===== config.mk =====
export PLATFORM = asap7
export DESIGN_NAME = timer_run_ctrl
export DESIGN_NICKNAME = d
export VERILOG_FILES = /design/src/rtl/timer_run_ctrl.sv
export SDC_FILE = /design/constraint.sdc
export NUM_CORES = 1
export LEC_CHECK = 0
export ABC_AREA = 1
export BUFFER_PORTS_ARGS = -buffer_cell BUFx2_ASAP7_75t_R
export CAP_MARGIN = 20
export CORE_AREA = 2 2 19.9 20.1
export CORNER = WC
export CTS_BUF_LIST = BUFx8_ASAP7_75t_R
export DETAILED_ROUTE_END_ITERATION = 10
export DIE_AREA = 0 0 21.9 22.1
export PLACE_DENSITY = 0.45
export SETUP_SLACK_MARGIN = 50.0
export SLEW_MARGIN = 20
export SYNTH_ARGS = -nofsm -noshare
export SYNTH_HDL_FRONTEND = slang
export SYNTH_SLANG_ARGS = --single-unit

===== constraint.sdc =====
# times in ps, capacitances in fF
create_clock -name clk -period 1550 [get_ports clk]
set_clock_uncertainty 10 [all_clocks]
set_input_delay 155 -clock clk [delete_from_list [all_inputs] [get_ports clk]]
set_output_delay 155 -clock clk [all_outputs]
set_load 2 [all_outputs]

===== src/rtl/timer_run_ctrl.sv =====
// -----------------------------------------------------------------------------
// timer_run_ctrl
//
// Countdown controller for a mm:ss BCD egg timer. It takes the value committed
// by the time-set service, runs it down at one tick per TICK_DIV clocks, and
// sequences load / start / pause / resume / clear / alarm. While the set
// service is active it owns the buttons and the display; the countdown itself
// keeps running underneath.
//
// Ports:
//   clk         system clock
//   reset       asynchronous, active-high reset
//   load        1-cycle pulse: capture set_num as the new count
//   set_num     BCD m1 m0 s1 s0 from the set service
//   set_active  set service owns buttons and display
//   push_c      1-cycle pulse: start / pause / resume / alarm acknowledge
//   push_clr    1-cycle pulse: abort to IDLE
//   disp_num    BCD value for the 7-segment driver (registered)
//   disp_blank  per-digit blank, 1 = dark (registered)
//   alarm       high throughout ALARM
//   running     high in RUN
//   done        1-cycle pulse when RUN enters ALARM
//   state       IDLE=0, READY=1, RUN=2, PAUSE=3, ALARM=4
// -----------------------------------------------------------------------------
module timer_run_ctrl #(
   parameter int TICK_DIV    = 100_000_000,
   parameter int ALARM_TICKS = 10
) (
   input  logic        clk,
   input  logic        reset,
   input  logic        load,
   input  logic [15:0] set_num,
   input  logic        set_active,
   input  logic        push_c,
   input  logic        push_clr,
   output logic [15:0] disp_num,
   output logic [3:0]  disp_blank,
   output logic        alarm,
   output logic        running,
   output logic        done,
   output logic [2:0]  state
);

   typedef enum logic [2:0] {
      ST_IDLE  = 3'd0,
      ST_READY = 3'd1,
      ST_RUN   = 3'd2,
      ST_PAUSE = 3'd3,
      ST_ALARM = 3'd4
   } state_e;

   localparam int PW   = (TICK_DIV > 1) ? $clog2(TICK_DIV) : 1;
   localparam int HALF = (TICK_DIV / 2 > 0) ? TICK_DIV / 2 : 1;
   localparam int HW   = (HALF > 1) ? $clog2(HALF) : 1;
   localparam int AW   = (ALARM_TICKS > 1) ? $clog2(ALARM_TICKS) : 1;

   localparam logic [PW-1:0] PRESC_MAX = PW'(TICK_DIV - 1);
   localparam logic [HW-1:0] HALF_MAX  = HW'(HALF - 1);
   localparam logic [AW-1:0] ALARM_MAX = AW'(ALARM_TICKS - 1);

   // One-second BCD decrement. s1 only borrows to 5, so loaded tens-of-seconds
   // above 5 simply count down until they first borrow.
   function automatic logic [15:0] bcd_dec(input logic [15:0] v);
      logic [3:0] s0, s1, m0, m1;
      logic       b;
      b  = (v[3:0] == 4'd0);
      s0 = b ? 4'd9 : v[3:0] - 4'd1;
      s1 = v[7:4];
      if (b) begin
         s1 = (v[7:4] == 4'd0) ? 4'd5 : v[7:4] - 4'd1;
         b  = (v[7:4] == 4'd0);
      end
      m0 = v[11:8];
      if (b) begin
         m0 = (v[11:8] == 4'd0) ? 4'd9 : v[11:8] - 4'd1;
         b  = (v[11:8] == 4'd0);
      end
      m1 = b ? v[15:12] - 4'd1 : v[15:12];
      return {m1, m0, s1, s0};
   endfunction

   state_e          state_q, state_d;
   logic [15:0]     count_q, count_d;
   logic [PW-1:0]   presc_q, presc_d;
   logic [AW-1:0]   alarm_cnt_q, alarm_cnt_d;
   logic [HW-1:0]   half_cnt_q, half_cnt_d;
   logic            pause_blink_q, pause_blink_d;
   logic            alarm_blank_q, alarm_blank_d;
   logic [15:0]     disp_num_q, disp_num_d;
   logic [3:0]      disp_blank_q, disp_blank_d;
   logic            alarm_q, alarm_d;
   logic            running_q, running_d;
   logic            done_q, done_d;

   logic            btn_c, btn_clr, tick;
   logic [15:0]     dec_val;

   // Buttons belong to the set service while it is active.
   assign btn_c   = push_c   & ~set_active;
   assign btn_clr = push_clr & ~set_active;

   assign tick = ((state_q == ST_RUN) || (state_q == ST_ALARM)) && (presc_q == PRESC_MAX);

   // NOTE: every signal assigned in an always_comb gets a default first, so no
   // path through the case statements can leave it unassigned and infer a latch.
   always_comb begin
      state_d       = state_q;
      count_d       = count_q;
      presc_d       = presc_q;
      alarm_cnt_d   = alarm_cnt_q;
      alarm_blank_d = alarm_blank_q;
      dec_val       = (count_q != 16'h0000) ? bcd_dec(count_q) : count_q;

      if ((state_q == ST_RUN) || (state_q == ST_ALARM)) begin
         presc_d = tick ? '0 : presc_q + 1'b1;
      end

      case (state_q)
         ST_IDLE: begin
            if (load && (set_num != 16'h0000)) begin
               state_d = ST_READY;
               count_d = set_num;
            end
         end
         ST_READY: begin
            if (btn_clr) begin
               state_d = ST_IDLE;
               count_d = 16'h0000;
            end else if (btn_c) begin
               state_d = ST_RUN;
               presc_d = '0;
            end else if (load) begin
               count_d = set_num;
               state_d = (set_num == 16'h0000) ? ST_IDLE : ST_READY;
            end
         end
         ST_RUN: begin
            if (btn_clr) begin
               state_d = ST_IDLE;
               count_d = 16'h0000;
            end else begin
               // A coincident tick is applied first; reaching zero beats pause.
               if (tick) begin
                  count_d = dec_val;
               end
               if (tick && (dec_val == 16'h0000)) begin
                  state_d       = ST_ALARM;
                  presc_d       = '0;
                  alarm_blank_d = 1'b1;
               end else if (btn_c) begin
                  state_d = ST_PAUSE;
               end
            end
         end
         ST_PAUSE: begin
            if (btn_clr) begin
               state_d = ST_IDLE;
               count_d = 16'h0000;
            end else if (btn_c) begin
               state_d = ST_RUN;
            end else if (load) begin
               count_d = set_num;
               state_d = (set_num == 16'h0000) ? ST_IDLE : ST_READY;
            end
         end
         ST_ALARM: begin
            if (tick) begin
               alarm_cnt_d   = alarm_cnt_q + 1'b1;
               alarm_blank_d = ~alarm_blank_q;
            end
            if (btn_clr || btn_c) begin
               state_d = ST_IDLE;
            end else if (load) begin
               count_d = set_num;
               state_d = (set_num == 16'h0000) ? ST_IDLE : ST_READY;
            end else if (tick && (alarm_cnt_q == ALARM_MAX)) begin
               state_d = ST_IDLE;
            end
         end
         default: begin
            state_d = ST_IDLE;
            count_d = 16'h0000;
         end
      endcase

      if (state_d != ST_ALARM) begin
         alarm_cnt_d = '0;
      end

      // Free-running half-period counter for the PAUSE blink.
      half_cnt_d    = (half_cnt_q == HALF_MAX) ? '0 : half_cnt_q + 1'b1;
      pause_blink_d = (half_cnt_q == HALF_MAX) ? ~pause_blink_q : pause_blink_q;

      // Status outputs follow the next state so they move with the state register.
      alarm_d   = (state_d == ST_ALARM);
      running_d = (state_d == ST_RUN);
      done_d    = (state_q == ST_RUN) && (state_d == ST_ALARM);

      // Display mux, registered from the current state/count.
      disp_num_d   = 16'h0000;
      disp_blank_d = 4'b0000;
      if (set_active) begin
         disp_num_d = set_num;
      end else begin
         case (state_q)
            ST_READY, ST_RUN: disp_num_d = count_q;
            ST_PAUSE: begin
               disp_num_d   = count_q;
               disp_blank_d = {4{pause_blink_q}};
            end
            ST_ALARM: disp_blank_d = {4{alarm_blank_q}};
            default: ;
         endcase
      end
   end

   // NOTE: sequential state uses non-blocking assignments only, so every flop
   // samples the values from before the edge regardless of statement order.
   always_ff @(posedge clk or posedge reset) begin
      if (reset) begin
         state_q       <= ST_IDLE;
         count_q       <= 16'h0000;
         presc_q       <= '0;
         alarm_cnt_q   <= '0;
         half_cnt_q    <= '0;
         pause_blink_q <= 1'b0;
         alarm_blank_q <= 1'b0;
         disp_num_q    <= 16'h0000;
         disp_blank_q  <= 4'b0000;
         alarm_q       <= 1'b0;
         running_q     <= 1'b0;
         done_q        <= 1'b0;
      end else begin
         state_q       <= state_d;
         count_q       <= count_d;
         presc_q       <= presc_d;
         alarm_cnt_q   <= alarm_cnt_d;
         half_cnt_q    <= half_cnt_d;
         pause_blink_q <= pause_blink_d;
         alarm_blank_q <= alarm_blank_d;
         disp_num_q    <= disp_num_d;
         disp_blank_q  <= disp_blank_d;
         alarm_q       <= alarm_d;
         running_q     <= running_d;
         done_q        <= done_d;
      end
   end

   assign disp_num   = disp_num_q;
   assign disp_blank = disp_blank_q;
   assign alarm      = alarm_q;
   assign running    = running_q;
   assign done       = done_q;
   assign state      = state_q;

endmodule


===== asap7_excerpts/config.mk =====
# Excerpt of asap7/config.mk
# A value set with ?= is a default, which the design's own settings replace.
export DONT_USE_CELLS          = *x1p*_ASAP7* *xp*_ASAP7*
export DONT_USE_CELLS          += SDF* ICG*
export MIN_ROUTING_LAYER       ?= M2
export MIN_CLK_ROUTING_LAYER   ?= M4
export MAX_ROUTING_LAYER       ?= M7

===== asap7_excerpts/tech.lef =====
# Excerpt of asap7/lef/asap7_tech_1x_201209.lef
LAYER M2
  TYPE ROUTING ;
  DIRECTION HORIZONTAL ;
  WIDTH 0.018 ;
  PITCH 0.045 0.036 ;
END M2
LAYER M3
  TYPE ROUTING ;
  DIRECTION VERTICAL ;
  PITCH 0.036 ;
  WIDTH 0.018 ;
END M3
LAYER M4
  TYPE ROUTING ;
  DIRECTION HORIZONTAL ;
  PITCH 0.048 ;
  WIDTH 0.024 ;
END M4
LAYER M5
  TYPE ROUTING ;
  DIRECTION VERTICAL ;
  PITCH 0.048 ;
  WIDTH 0.024 ;
END M5
LAYER M6
  TYPE ROUTING ;
  DIRECTION HORIZONTAL ;
  PITCH 0.064 ;
  WIDTH 0.032 ;
END M6
LAYER M7
  TYPE ROUTING ;
  DIRECTION VERTICAL ;
  PITCH 0.064 ;
  WIDTH 0.032 ;
  TYPE ROUTING ;
  DIRECTION VERTICAL ;
END M7
# Excerpt of asap7/lef/asap7sc7p5t_28_R_1x_220121a.lef
SITE asap7sc7p5t
  CLASS CORE ;
  SIZE 0.054 BY 0.270 ;
END asap7sc7p5t

===== asap7_excerpts/setRC.tcl =====
# Excerpt of asap7/setRC.tcl
# Resistance in kohm and capacitance in fF, per um of wire. Final timing uses extracted values instead.
set_layer_rc -layer M2 -resistance 4.62311E-02 -capacitance 1.84542E-01
set_layer_rc -layer M3 -resistance 3.63251E-02 -capacitance 1.53955E-01
set_layer_rc -layer M4 -resistance 2.03083E-02 -capacitance 1.89434E-01
set_layer_rc -layer M5 -resistance 1.93005E-02 -capacitance 1.71593E-01
set_layer_rc -layer M6 -resistance 1.18619E-02 -capacitance 1.76146E-01
set_layer_rc -layer M7 -resistance 1.25311E-02 -capacitance 1.47030E-01
set_wire_rc -signal -resistance 3.23151E-02 -capacitance 1.73323E-01
set_wire_rc -clock -resistance 5.13971E-02 -capacitance 1.44549E-01

===== asap7_excerpts/cells.lib =====
/* Excerpt of the cell library that the flow read, with its values unchanged. It holds, for a
   selection of cell families, the type with the most instances after synthesis of run 1. Some cells
   of the worst setup path after synthesis of run 1 are included. Some of that path's arcs have
   their delay table, with only the index points near the path's slews and loads. Units and nominal
   conditions, the same in each file, are given once. Everything else is left out. */
/* asap7/lib/NLDM/asap7sc7p5t_AO_RVT_SS_nldm_211120.lib.gz */
library (asap7sc7p5t_AO_RVT_SS_nldm_211120) {
  delay_model : table_lookup;
  capacitive_load_unit (1,ff);
  leakage_power_unit : "1pW";
  time_unit : "1ps";
  voltage_unit : "1V";
  nom_temperature : 100;
  nom_voltage : 0.63;
  operating_conditions (PVT_0P63V_100C) {
    process : 1;
    temperature : 100;
    voltage : 0.63;
  }
  lu_table_template (delay_template_7x7_x1) {
    variable_1 : input_net_transition;
    variable_2 : total_output_net_capacitance;
  }
  cell (AOI21x1_ASAP7_75t_R) {
    area : 0.11664;
    pin (Y) {
      direction : output;
      function : "(!A1 * !B) + (!A2 * !B)";
      max_capacitance : 23.04;
      timing () {
        related_pin : "A2";
        timing_sense : negative_unate;
        timing_type : combinational;
        cell_rise (delay_template_7x7_x1) {
          index_1 ("10, 20, 40");
          index_2 ("0.36, 0.72, 1.44, 2.88, 5.76");
          values ( \
            "13.9075, 16.2542, 20.8773, 30.0598, 48.3105", \
            "16.424, 18.8221, 23.4439, 32.6812, 50.951", \
            "19.9613, 22.8421, 28.1972, 37.7186, 55.9967" \
          );
        }
      }
    }
    pin (A1) {
      direction : input;
      capacitance : 1.02945;
      rise_capacitance : 1.02081;
      fall_capacitance : 1.02945;
    }
    pin (A2) {
      direction : input;
      capacitance : 0.885352;
      rise_capacitance : 0.885352;
      fall_capacitance : 0.883103;
    }
    pin (B) {
      direction : input;
      capacitance : 1.06635;
      rise_capacitance : 1.06635;
      fall_capacitance : 1.06424;
    }
  }
}
/* asap7/lib/NLDM/asap7sc7p5t_INVBUF_RVT_SS_nldm_220122.lib.gz */
library (asap7sc7p5t_INVBUF_RVT_SS_nldm_211120) {
  lu_table_template (delay_template_7x7_x1) {
    variable_1 : input_net_transition;
    variable_2 : total_output_net_capacitance;
  }
  cell (INVx1_ASAP7_75t_R) {
    area : 0.04374;
    leakage_power () {
      value : 707.158;
    }
    pin (Y) {
      direction : output;
      function : "!A";
      max_capacitance : 46.08;
    }
    pin (A) {
      direction : input;
      capacitance : 0.578766;
      rise_capacitance : 0.578766;
      fall_capacitance : 0.578112;
    }
  }
  cell (INVx2_ASAP7_75t_R) {
    area : 0.05832;
    pin (Y) {
      direction : output;
      function : "!A";
      max_capacitance : 92.16;
      timing () {
        related_pin : "A";
        timing_sense : negative_unate;
        timing_type : combinational;
        cell_fall (delay_template_7x7_x1) {
          index_1 ("40, 80, 160");
          index_2 ("1.44, 2.88, 5.76");
          values ( \
            "17.0873, 22.8326, 31.5101", \
            "23.0666, 31.2309, 43.3065", \
            "31.041, 42.288, 59.2652" \
          );
        }
      }
    }
    pin (A) {
      direction : input;
      capacitance : 1.10936;
      rise_capacitance : 1.10936;
      fall_capacitance : 1.10765;
    }
  }
}
/* asap7/lib/NLDM/asap7sc7p5t_SEQ_RVT_SS_nldm_220123.lib */
library (asap7sc7p5t_SEQ_RVT_SS_nldm_220123) {
  lu_table_template (delay_template_7x7) {
    variable_1 : input_net_transition;
    variable_2 : total_output_net_capacitance;
  }
  cell (DFFASRHQNx1_ASAP7_75t_R) {
    area : 0.37908;
    leakage_power () {
      value : 4004.39;
    }
    pin (QN) {
      direction : output;
      function : "IQN";
      max_capacitance : 46.08;
      timing () {
        related_pin : "CLK";
        timing_sense : non_unate;
        timing_type : rising_edge;
        cell_fall (delay_template_7x7) {
          index_1 ("5, 10");
          index_2 ("2.88, 5.76, 11.52");
          values ( \
            "103.894, 124.444, 157.11", \
            "105.75, 126.286, 158.988" \
          );
        }
      }
    }
    pin (CLK) {
      direction : input;
      capacitance : 0.433982;
      rise_capacitance : 0.433982;
      fall_capacitance : 0.433396;
    }
    pin (D) {
      direction : input;
      capacitance : 0.527811;
      rise_capacitance : 0.527811;
      fall_capacitance : 0.521693;
    }
    pin (RESETN) {
      direction : input;
      capacitance : 0.704025;
      rise_capacitance : 0.704025;
      fall_capacitance : 0.701066;
    }
    pin (SETN) {
      direction : input;
      capacitance : 1.02641;
      rise_capacitance : 1.02641;
      fall_capacitance : 1.0259;
    }
    ff (IQN,IQNN) {
      clear : "!SETN";
      clocked_on : "CLK";
      next_state : "!D";
      preset : "!RESETN";
    }
  }
}
/* asap7/lib/NLDM/asap7sc7p5t_SIMPLE_RVT_SS_nldm_211120.lib.gz */
library (asap7sc7p5t_SIMPLE_RVT_SS_nldm_211120) {
  lu_table_template (delay_template_7x7_x1) {
    variable_1 : input_net_transition;
    variable_2 : total_output_net_capacitance;
  }
  cell (NAND2x1_ASAP7_75t_R) {
    area : 0.08748;
    leakage_power () {
      value : 1019.9;
    }
    pin (Y) {
      direction : output;
      function : "(!A) + (!B)";
      max_capacitance : 46.08;
      timing () {
        related_pin : "A";
        timing_sense : negative_unate;
        timing_type : combinational;
        cell_rise (delay_template_7x7_x1) {
          index_1 ("5, 10, 20");
          index_2 ("0.72, 1.44");
          values ( \
            "15.0962, 19.883", \
            "16.7544, 21.5823", \
            "20.3222, 25.1208" \
          );
        }
      }
    }
    pin (A) {
      direction : input;
      capacitance : 0.924899;
      rise_capacitance : 0.924899;
      fall_capacitance : 0.89242;
    }
    pin (B) {
      direction : input;
      capacitance : 0.924444;
      rise_capacitance : 0.924352;
      fall_capacitance : 0.924444;
    }
  }
  cell (NOR2x1_ASAP7_75t_R) {
    area : 0.08748;
    leakage_power () {
      value : 1352.53;
    }
    pin (Y) {
      direction : output;
      function : "(!A * !B)";
      max_capacitance : 46.08;
    }
    pin (A) {
      direction : input;
      capacitance : 0.940205;
      rise_capacitance : 0.913092;
      fall_capacitance : 0.940205;
    }
    pin (B) {
      direction : input;
      capacitance : 0.955654;
      rise_capacitance : 0.955654;
      fall_capacitance : 0.953931;
    }
  }
  cell (NOR2x2_ASAP7_75t_R) {
    area : 0.1458;
    pin (Y) {
      direction : output;
      function : "(!A * !B)";
      max_capacitance : 92.16;
      timing () {
        related_pin : "A";
        timing_sense : negative_unate;
        timing_type : combinational;
        cell_fall (delay_template_7x7_x1) {
          index_1 ("20, 40, 80");
          index_2 ("5.76, 11.52");
          values ( \
            "28.1682, 42.2903", \
            "35.8655, 49.7861", \
            "49.063, 65.4783" \
          );
        }
      }
    }
    pin (A) {
      direction : input;
      capacitance : 1.81013;
      rise_capacitance : 1.75854;
      fall_capacitance : 1.81013;
    }
    pin (B) {
      direction : input;
      capacitance : 1.92722;
      rise_capacitance : 1.92722;
      fall_capacitance : 1.9247;
    }
  }
}

* The excerpt's cells in the synthesized netlist of run 1 *
cells by type
  cell              number  area of all instances (um2)
  INVx1             114     4.986
  DFFASRHQNx1       97      36.771
  NAND2x1           95      8.311
  NOR2x1            81      7.086
  AOI21x1           28      3.266
  NOR2x2            4       0.583
  INVx2             1       0.058
  other types (24)  318     33.082
  total             738     94.143

* Slew, load and delay along the worst setup path after synthesis of run 1 *
Ideal clock, no wire load.

start of the path
  path type = flip-flop to flip-flop
  launch clock arrival = 0.0 ps

arcs
  cell         arc        edges         input transition (ps)  fanout  output load (fF)  cell delay (ps)  arrival at the output (ps)
  DFFASRHQNx1  CLK to QN  rise to fall  0.0                    6       5.31              119.4            119.4
  NAND2x2      A to Y     fall to rise  82.8                   4       4.22              50.2             169.5
  NOR2x2       A to Y     rise to fall  56.9                   8       7.17              45.1             214.6
  NAND2x2      A to Y     fall to rise  51.2                   10      10.06             60.0             274.6
  NOR2x2       B to Y     rise to fall  86.3                   6       6.30              49.6             324.2
  NAND3x2      A to Y     fall to rise  56.1                   7       6.34              49.1             373.3
  OAI21x1      B to Y     rise to fall  71.0                   3       3.44              44.2             417.5
  NAND2x2      A to Y     fall to rise  51.5                   2       2.34              33.4             450.9
  INVx1        A to Y     rise to fall  36.3                   1       0.89              18.4             469.2
  NAND2x1      A to Y     fall to rise  18.5                   1       0.91              21.1             490.3
  NOR2x1       A to Y     rise to fall  24.7                   1       0.88              19.8             510.1
  AOI21x1      A2 to Y    fall to rise  19.5                   2       1.98              26.8             536.9
  INVx2        A to Y     rise to fall  44.3                   3       2.94              23.9             560.8
  AOI21x1      A2 to Y    fall to rise  24.9                   1       0.53              18.5             579.3

at the end point
  arrival time = 579.3 ps
  required time = 1,503.1 ps
  slack = 923.8 ps

==> results.md, run 1 <==
* Result of the run: finished, final reports clean
* Simple-gate portion of the synthesized area at around a third
* Setup Buffers After CTS at 0
* Iteration count of the initial detailed-routing pass at 4
* CTS Sinks at 97
* Avg Inst Size Synth at around 0.13 um^2
* Antenna cells at 0
* Hold Crit Depth at 0
* Finished Layout Cells at 991
* Die area at 484.0 um^2
* Grt ovf at 0
* Crit path max fanout at 17
* Crit path from: state[1]
* Worst min path class: reg2reg
* Max-cap violations at 0
* Top-Level Pins at 48
* Main combinational cell family by area after synthesis: simple AND/OR/NAND/NOR gates
* Die H at 22.10 um
* Mean number of vias per cell at approximately 6.5
* Die width at 21.90 um
* Synth cell types at 31
* Synth Flop Type: DFFASRHQNx1
* Commonest cells in the synthesized netlist: INVx1 (114), DFFASRHQNx1 (97), NAND2x1 (95)
* CTS tree: built
* Fill cells at between 1,500 and 2,000
* Detailed Route WL at 2.054 mm
* Syn Inst Count at 738
* Final Max Slew Viols at 0
* Share of cells above drive strength 1 at between 10% and 20%
* R2R depth at 9
* Compound-Gate Fraction of Synth Area at 16.11%
* Area leader, netlist: DFFASRHQNx1
* Worst Setup Path Type: reg2reg
* Cell with the most instances after synthesis: INVx1
* Inst Count DP at 977
* Slew at the pin closest to its max-slew limit at 217.2 ps
* Max IR drop VDD at 513.3 uV
* Iter 0 DRT Violations at approximately 140
* Critical Path RT at 1592 ps
* Fin crit share at 50.45%
* Hold bufs inserted after CTS at 0
* Clock-pin slew on the worst setup and hold paths at 29 ps
* Setup TNS at 0 ps
* Clock Path Buffers at 2
* Root Buffer: BUFx8
* Critical Path Sink: presc_q[23]
* Starting Density at 29.65%
* Ys async rst share at 100.0%
* Min Clock Period, post-route at 782.0 ps
* Worst-Skew Late Latency at between 80 and 90 ps
* Synth area leaders: DFFASRHQNx1 (39%), NAND2x1 (8.8%), NOR2x1 (7.5%)
* Vias in the first global route at 5,727
* R2r endpoint: presc_q[23]
* Mapped Area at 94.14 um^2
* Final setup viols at 0
* Max-slew headroom at the worst pin at 32.12%
* Reg-to-reg startpoint: state[1]
* H-tree lvl count at 3
* Antenna Nets Post-Route at 0
* Port buffer count at 47
* Peak Freq at 1279 MHz
* Adder-cell share of the synthesized area at 0%
* Setup crit end kind: flip-flop
* Seq cells post-synth at 97
* Largest net degree at the start of global routing at 58
* Rows at 66
* RSZ-0062 raised after global routing: no
* GRT Total Usage at 5.194%
* Routed len/inst at 2.073 um
* Flop-to-flop setup slack at 768 ps
* Sequential area share after synthesis at 39.06%
* Critical Path AT at 824 ps
* Xor/xnor share of the synthesized area at 4.089%
* Num CTS Buffers at 9
* Core Footprint at 317.6 um^2
* Worst setup SP type: flip-flop
* Final net count at 878
* Hpwl dp at 1.563 mm
* Number of synthesis warnings at 1
* Routed via count at 6,473
* Pwr Density at 1961 mW/mm^2
* Post-cts sizing count at 0
* Leak at 0.9807 uW
* First-pass GRT wire length at 3.146 mm
* Residual DRC at 0
* Top-area cell type share of the netlist area at ~39%
* Final hold violations at 0
* Placer Congestion at 0.5586
* Area growth syn-to-layout at 11.55%
-- report_power, final --
part / switching, uW / internal (uW) / leakage, uW
sequential: 11.3 / 53.2 / 0.196
combinational: 62.1 / 40.7 / 0.749
clock: 19.8 / 17.8 / 0.0365
total: 93.2 / 112 / 0.981
-- registers in the layout (all words and copies together) (netlist names) --
| register | count |
|---|---|
| alarm | 1 |
| alarm_blank_q | 1 |
| alarm_cnt_q | 4 |
| count_q | 16 |
| disp_blank | 1 |
| disp_num | 16 |
| done | 1 |
| half_cnt_q | 26 |
| pause_blink_q | 1 |
| presc_q | 27 |
| running | 1 |
| state | 2 |
-- cells in the final DEF (no fill, tap or decap), types with 5 or more instances in the layout --
master / instances
AOI21x1: 28
BUFx8: 10
AND2x2: 31
NOR3x1: 7
DFFASRHQNx1: 97
AND3x1: 51
AO21x1: 49
XNOR2x2: 6
NAND2x1: 95
XOR2x2: 18
AO32x1: 22
NAND2x2: 5
OR3x1: 13
OA21x2: 10
TIEHIx1: 97
BUFx2: 47
NOR2x1: 81
NAND3x1: 12
OR4x1: 11
OAI21x1: 28
INVx1: 114
-- cells by family (layout without fill, tap and decap cells) --
kind of cell,Yosys count,in the layout
flops,97,97
compound gates,143,143
simple gates,321,321
buf+inv,152,177
xor+xnor,24,24
other cells,1,97
-- stage by stage --
step	utilization, %	setup WS, ps	hold slack, ps	total power, uW	area, um^2
4_1_cts	33.07	759.6	73.80	207.8	105.0
2_1_floorplan	-	923.8	69.32	157.0	98.34
5_1_grt	33.07	723.5	77.35	216.1	105.0
6_report	33.07	768.0	73.18	206.0	105.0
3_5_place_dp	32.44	749.1	73.73	169.4	103.0
3_3_place_gp	32.44	766.7	73.42	169.6	103.0
-- area by class of cell --
cell class,instances,area (um^2),share of cell area [%]
multi-input combinational,488,49.54,47.17
sequential,97,36.77,35.01
inverter,115,5.088,4.845
tie,97,4.243,4.040
tap,132,3.849,3.665
timing repair buffer,48,3.514,3.346
clock buffer,10,1.750,1.666
clock inverter,4,0.2624,0.2499
-- how the worst min path moves through the flow --
stage                   from       endpoint  slack, ps
2_1_floorplan  half_cnt_q[0]  half_cnt_q[0]         69
3_3_place_gp   half_cnt_q[0]  half_cnt_q[0]         73
3_5_place_dp   half_cnt_q[0]  half_cnt_q[0]         74
4_1_cts        half_cnt_q[0]  half_cnt_q[0]         74
5_1_grt        half_cnt_q[0]  half_cnt_q[0]         77
6_report       half_cnt_q[0]  half_cnt_q[0]         73
-- routing by layer --
layer | track usage, % | wire length (um)
M5 | 1.745 | 67
M7 | 0 | 0
M6 | 0 | 0
M4 | 1.196 | 108
M2 | 13.00 | 943
M3 | 9.484 | 935
-- critical path, cell delays in order (launching register included) --
cell         delay, ps
DFFASRHQNx1        125
NAND2x1             90
OAI22x1             72
NAND2x1             73
INVx1               49
NAND2x1             47
NAND2x1             61
INVx1              124
AND2x2              62
OA21x2              32
No activity file was read; power rests on OpenSTA's default activity.
==> run 2, diff against run 1 <==
ABC_AREA = 0   (was 1)
CORE_AREA = 2 2 18.2 18.4   (was 2 2 19.9 20.1)
DIE_AREA = 0 0 20.2 20.4   (was 0 0 21.9 22.1)
PLACE_DENSITY = 0.47   (was 0.45)
clock period = 650 ps   (was 1550 ps; I/O delays follow)
==> run 2 against run 1 <==
  * Global-route usage is 0.28 points lower
  * Critical endpoint is now presc_q[24]
  * Via count is 18% lower
  * Core utilization is 2.3 points higher
  * Fmax is 33% higher
  * Largest cell class is now flip-flops and latches
  * Hold slack worse by 63 ps
  * Sequential cell count stayed put
  * Clock power grew to 2.6 times the previous value
==> results.md, run 2 <==
* Result of the run: finished, final reports clean
* Area growth syn-to-layout at 19.29%
* Iter 0 DRT Violations at 104 (-23%)
* Footprint of the multi-input gates at 36.29 um^2 (-27%)
* Seq pwr share at 32.4% (+1.0 points)
* Hold Startpoint: set_num[14]
* Worst setup SP type: flip-flop
* Clock Path Buffers at 2 (unchanged)
* Largest register by flop count: presc_q
* Worst Setup Path Type: reg2reg
* R2R depth at 7 (-2)
* Pwr Density at 4534 mW/mm^2 (+130%)
* Ys async rst share at 100.0% (unchanged)
* Most used cell, CP: OR5x1
* Rows at 60 (-9.1%)
* Setup TNS at 0 ps (unchanged)
* Internal cell power at 243.5 uW (+120%)
* Leak at 0.8813 uW (-10%)
* CTS tree: built
* Post-Place Worst Slack at 47.19 ps (-701.9 ps)
* Number of synthesis warnings at 1 (unchanged)
* First-pass GRT wire length at 2.630 mm (-16%)
* Hold bufs inserted after CTS at 0 (unchanged)
* Final Max Slew Viols at 0 (unchanged)
* Finished Layout Cells at 802 (-19%)
* GRT Total Usage at 4.915% (-0.28 points)
* Comb power frac at 43.9% (-6.4 points)
* Antenna cells at 0 (unchanged)
* Post-cts sizing count at 0 (unchanged)
* Root Buffer: BUFx8
* Critical Path RT at 691 ps (-901 ps)
* Syn Inst Count at 515 (-30%)
* Main combinational cell family by area after synthesis: simple AND/OR/NAND/NOR gates
* Synth cell types at 33 (+6.5%)
* Sw Pwr at 175.4 uW (+88%)
* Mean number of vias per cell at 6.642 (+1.7%)
* Seq cells post-synth at 97 (unchanged)
* WP buf/inv at 0 (-2)
* Peak Freq at 1705 MHz (+33%)
* Placer Congestion at 0.5352 (-4.2%)
* Synth Flop Type: DFFASRHQNx1
* Cell with the most instances after synthesis: DFFASRHQNx1
* Max-slew headroom at the worst pin at 25.34% (-6.8 points)
* Critical Path AT at 627 ps (-197 ps)
* Clk pwr share at 23.7% (+5.4 points)
* Routed via count at 5,327 (-18%)
* Max IR drop VDD at 1949 uV (+280%)
* Commonest cells in the synthesized netlist: DFFASRHQNx1 (97), INVx1 (58), AND3x1 (43)
* Crit path cell chain: XNOR2x1 > OR5x1 > OR3x1 > OR4x1 > OR5x1 > XOR2x2 > AND2x2
* Grt ovf at 0 (unchanged)
* Vias in the first global route at 4,996 (-13%)
* Iteration count of the initial detailed-routing pass at 3 (-1)
* Core Footprint at 261.6 um^2 (-18%)
* Flop-to-flop setup slack at 64 ps (-704 ps)
* H-tree lvl count at 3 (unchanged)
* R2r endpoint: presc_q[24]
* Switching share of power at 41.78% (-3.5 points)
* Fin crit share at 90.21% (+40 points)
* Fill cells at 1,288 (-21%)
* Share of cells above drive strength 1 at 28.01% (+11 points)
* Final net count at 699 (-20%)
* Hold Crit Depth at 3 (+3)
* Residual DRC at 0 (unchanged)
* Routed len/inst at 2.085 um (+0.59%)
* Antenna Nets Post-Route at 0 (unchanged)
* Crit path from: alarm
* Max-cap violations at 0 (unchanged)
* Final setup viols at 0 (unchanged)
* Min Clock Period, post-route at 586.3 ps (-195.7 ps)
* Final worst slack at 63.66 ps (-704.3 ps)
* Synth area leaders: DFFASRHQNx1 (47%), AND3x1 (4.8%), XOR2x2 (4.3%)
* RSZ-0062 raised after global routing: no
* Port buffer count at 47 (unchanged)
* Area leader, netlist: DFFASRHQNx1
* Mapped Area at 77.62 um^2 (-18%)
* Largest net degree at the start of global routing at 64 (+10%)
* Final hold violations at 0 (unchanged)
* Worst-Skew Late Latency at 81 ps (about the same)
* Clock-pin slew on the worst setup and hold paths at 31 ps (+3 ps)
* Worst min path class: in2reg
* Sequential area share after synthesis at 47.37% (+8.3 points)
* Avg Inst Size Synth at 0.1507 um^2 (+18%)
* Reg area at 36.77 um^2 (unchanged)
* Finished Core Util at 35.40% (+2.3 points)
* CTS Sinks at 97 (unchanged)
* Inst Count DP at 778 (-20%)
* Reg-to-reg startpoint: alarm
* Most frequent cells in the layout: DFFASRHQNx1 (97), TIEHIx1 (97), BUFx2 (79), INVx1 (57), AND3x1 (43)
* Hpwl dp at 1.251 mm (-20%)
* Top-Level Pins at 48 (unchanged)
* Slew at the pin closest to its max-slew limit at 238.9 ps (+21.69 ps)
* Simple-gate portion of the synthesized area at 25.06% (-7.4 points)
* Die width at 20.20 um (-7.8%)
* Num CTS Buffers at 9 (unchanged)
* Top-area cell type share of the netlist area at 47.37% (+8.3 points)
* Setup crit end kind: flip-flop
* CP max stage delay at 105 ps (-20 ps)
* Crit path max fanout at 5 (-12)
* Adder-cell share of the synthesized area at 0% (unchanged)
* Crit path max-delay family: simple AND/OR/NAND/NOR gates
* Die area at 412.1 um^2 (-15%)
* Slowest cell on crit path: DFFASRHQNx1
* Compound-Gate Fraction of Synth Area at 14.63% (-1.5 points)
* Starting Density at 29.68% (+0.030 points)
* Die H at 20.40 um (-7.7%)
* Max reg flops at 27 (unchanged)
* Biggest regs: presc_q (27), half_cnt_q (26)
* Worst hold endpoint: count_q[14]
* Xor/xnor share of the synthesized area at 7.062% (+3.0 points)
* Detailed Route WL at 1.672 mm (-19%)
[run 2: tightest hold or removal path, cell delays in order]
cell and delay [ps]:
BUFx2 28, AOI22x1 18, OAI22x1 14
[run 2: how the worst max path moves through the flow]
stage                     slack [ps]             end  cells after the start
after CTS                         53  half_cnt_q[25]                      7
after global routing              50     presc_q[24]                      7
final                             64     presc_q[24]                      7
after global placement            51     presc_q[21]                      7
after detailed placement          47     presc_q[21]                      7
after floorplan                   34  half_cnt_q[25]                      7
[run 2: area by class of cell]
cell class,instances,area share [%]
Timing Repair Buffer,82,6.534
Sequential cell,97,39.71
Tie cell,97,4.582
Inverter,58,2.787
Clock buffer,9,1.701
Tap cell,120,3.779
Multi-Input combinational cell,332,39.19
Clock inverter,7,1.716
[run 2: what timing repair did]
action	4_1_cts	5_1_grt
pin swaps	0	4
setup buffers	4	4
endpoints found under the setup margin	3	5
[run 2: power by group through the flow]
stage               logic [uW]  clock network (uW)  registers, uW
global placement           183                   0            139
global route               194                 106            137
finish                     184                99.6            136
CTS                        184                 103            136
detailed placement         183                   0            139
floorplan                  148                   0            139
[run 2: per-layer routing]
metal | vias up | GRT usage [%] | wire (um)
M1 | 2009 | - | -
M2 | 3043 | 11.11 | 678
M3 | 230 | 9.967 | 820
M4 | 45 | 1.371 | 107
M5 | 0 | 1.500 | 66
M6 | 0 | 0 | 0
M7 | - | 0 | 0
[run 2: cells by family after synthesis]
kind of cell | after synthesis
xor+xnor | 34
flops | 97
compound gates | 90
buf+inv | 85
simple gates | 208
other cells | 1
[run 2: metrics by stage]
stage / total power, uW / hold slack, ps / cell area, um^2
after CTS: 423.1 / 5.580 / 92.31
after detailed placement: 321.6 / 81.61 / 88.85
after global routing: 437.8 / 5.175 / 92.60
after global placement: 321.5 / 79.46 / 88.85
final: 419.8 / 10.12 / 92.60
after floorplan: 287.6 / 63.41 / 81.85
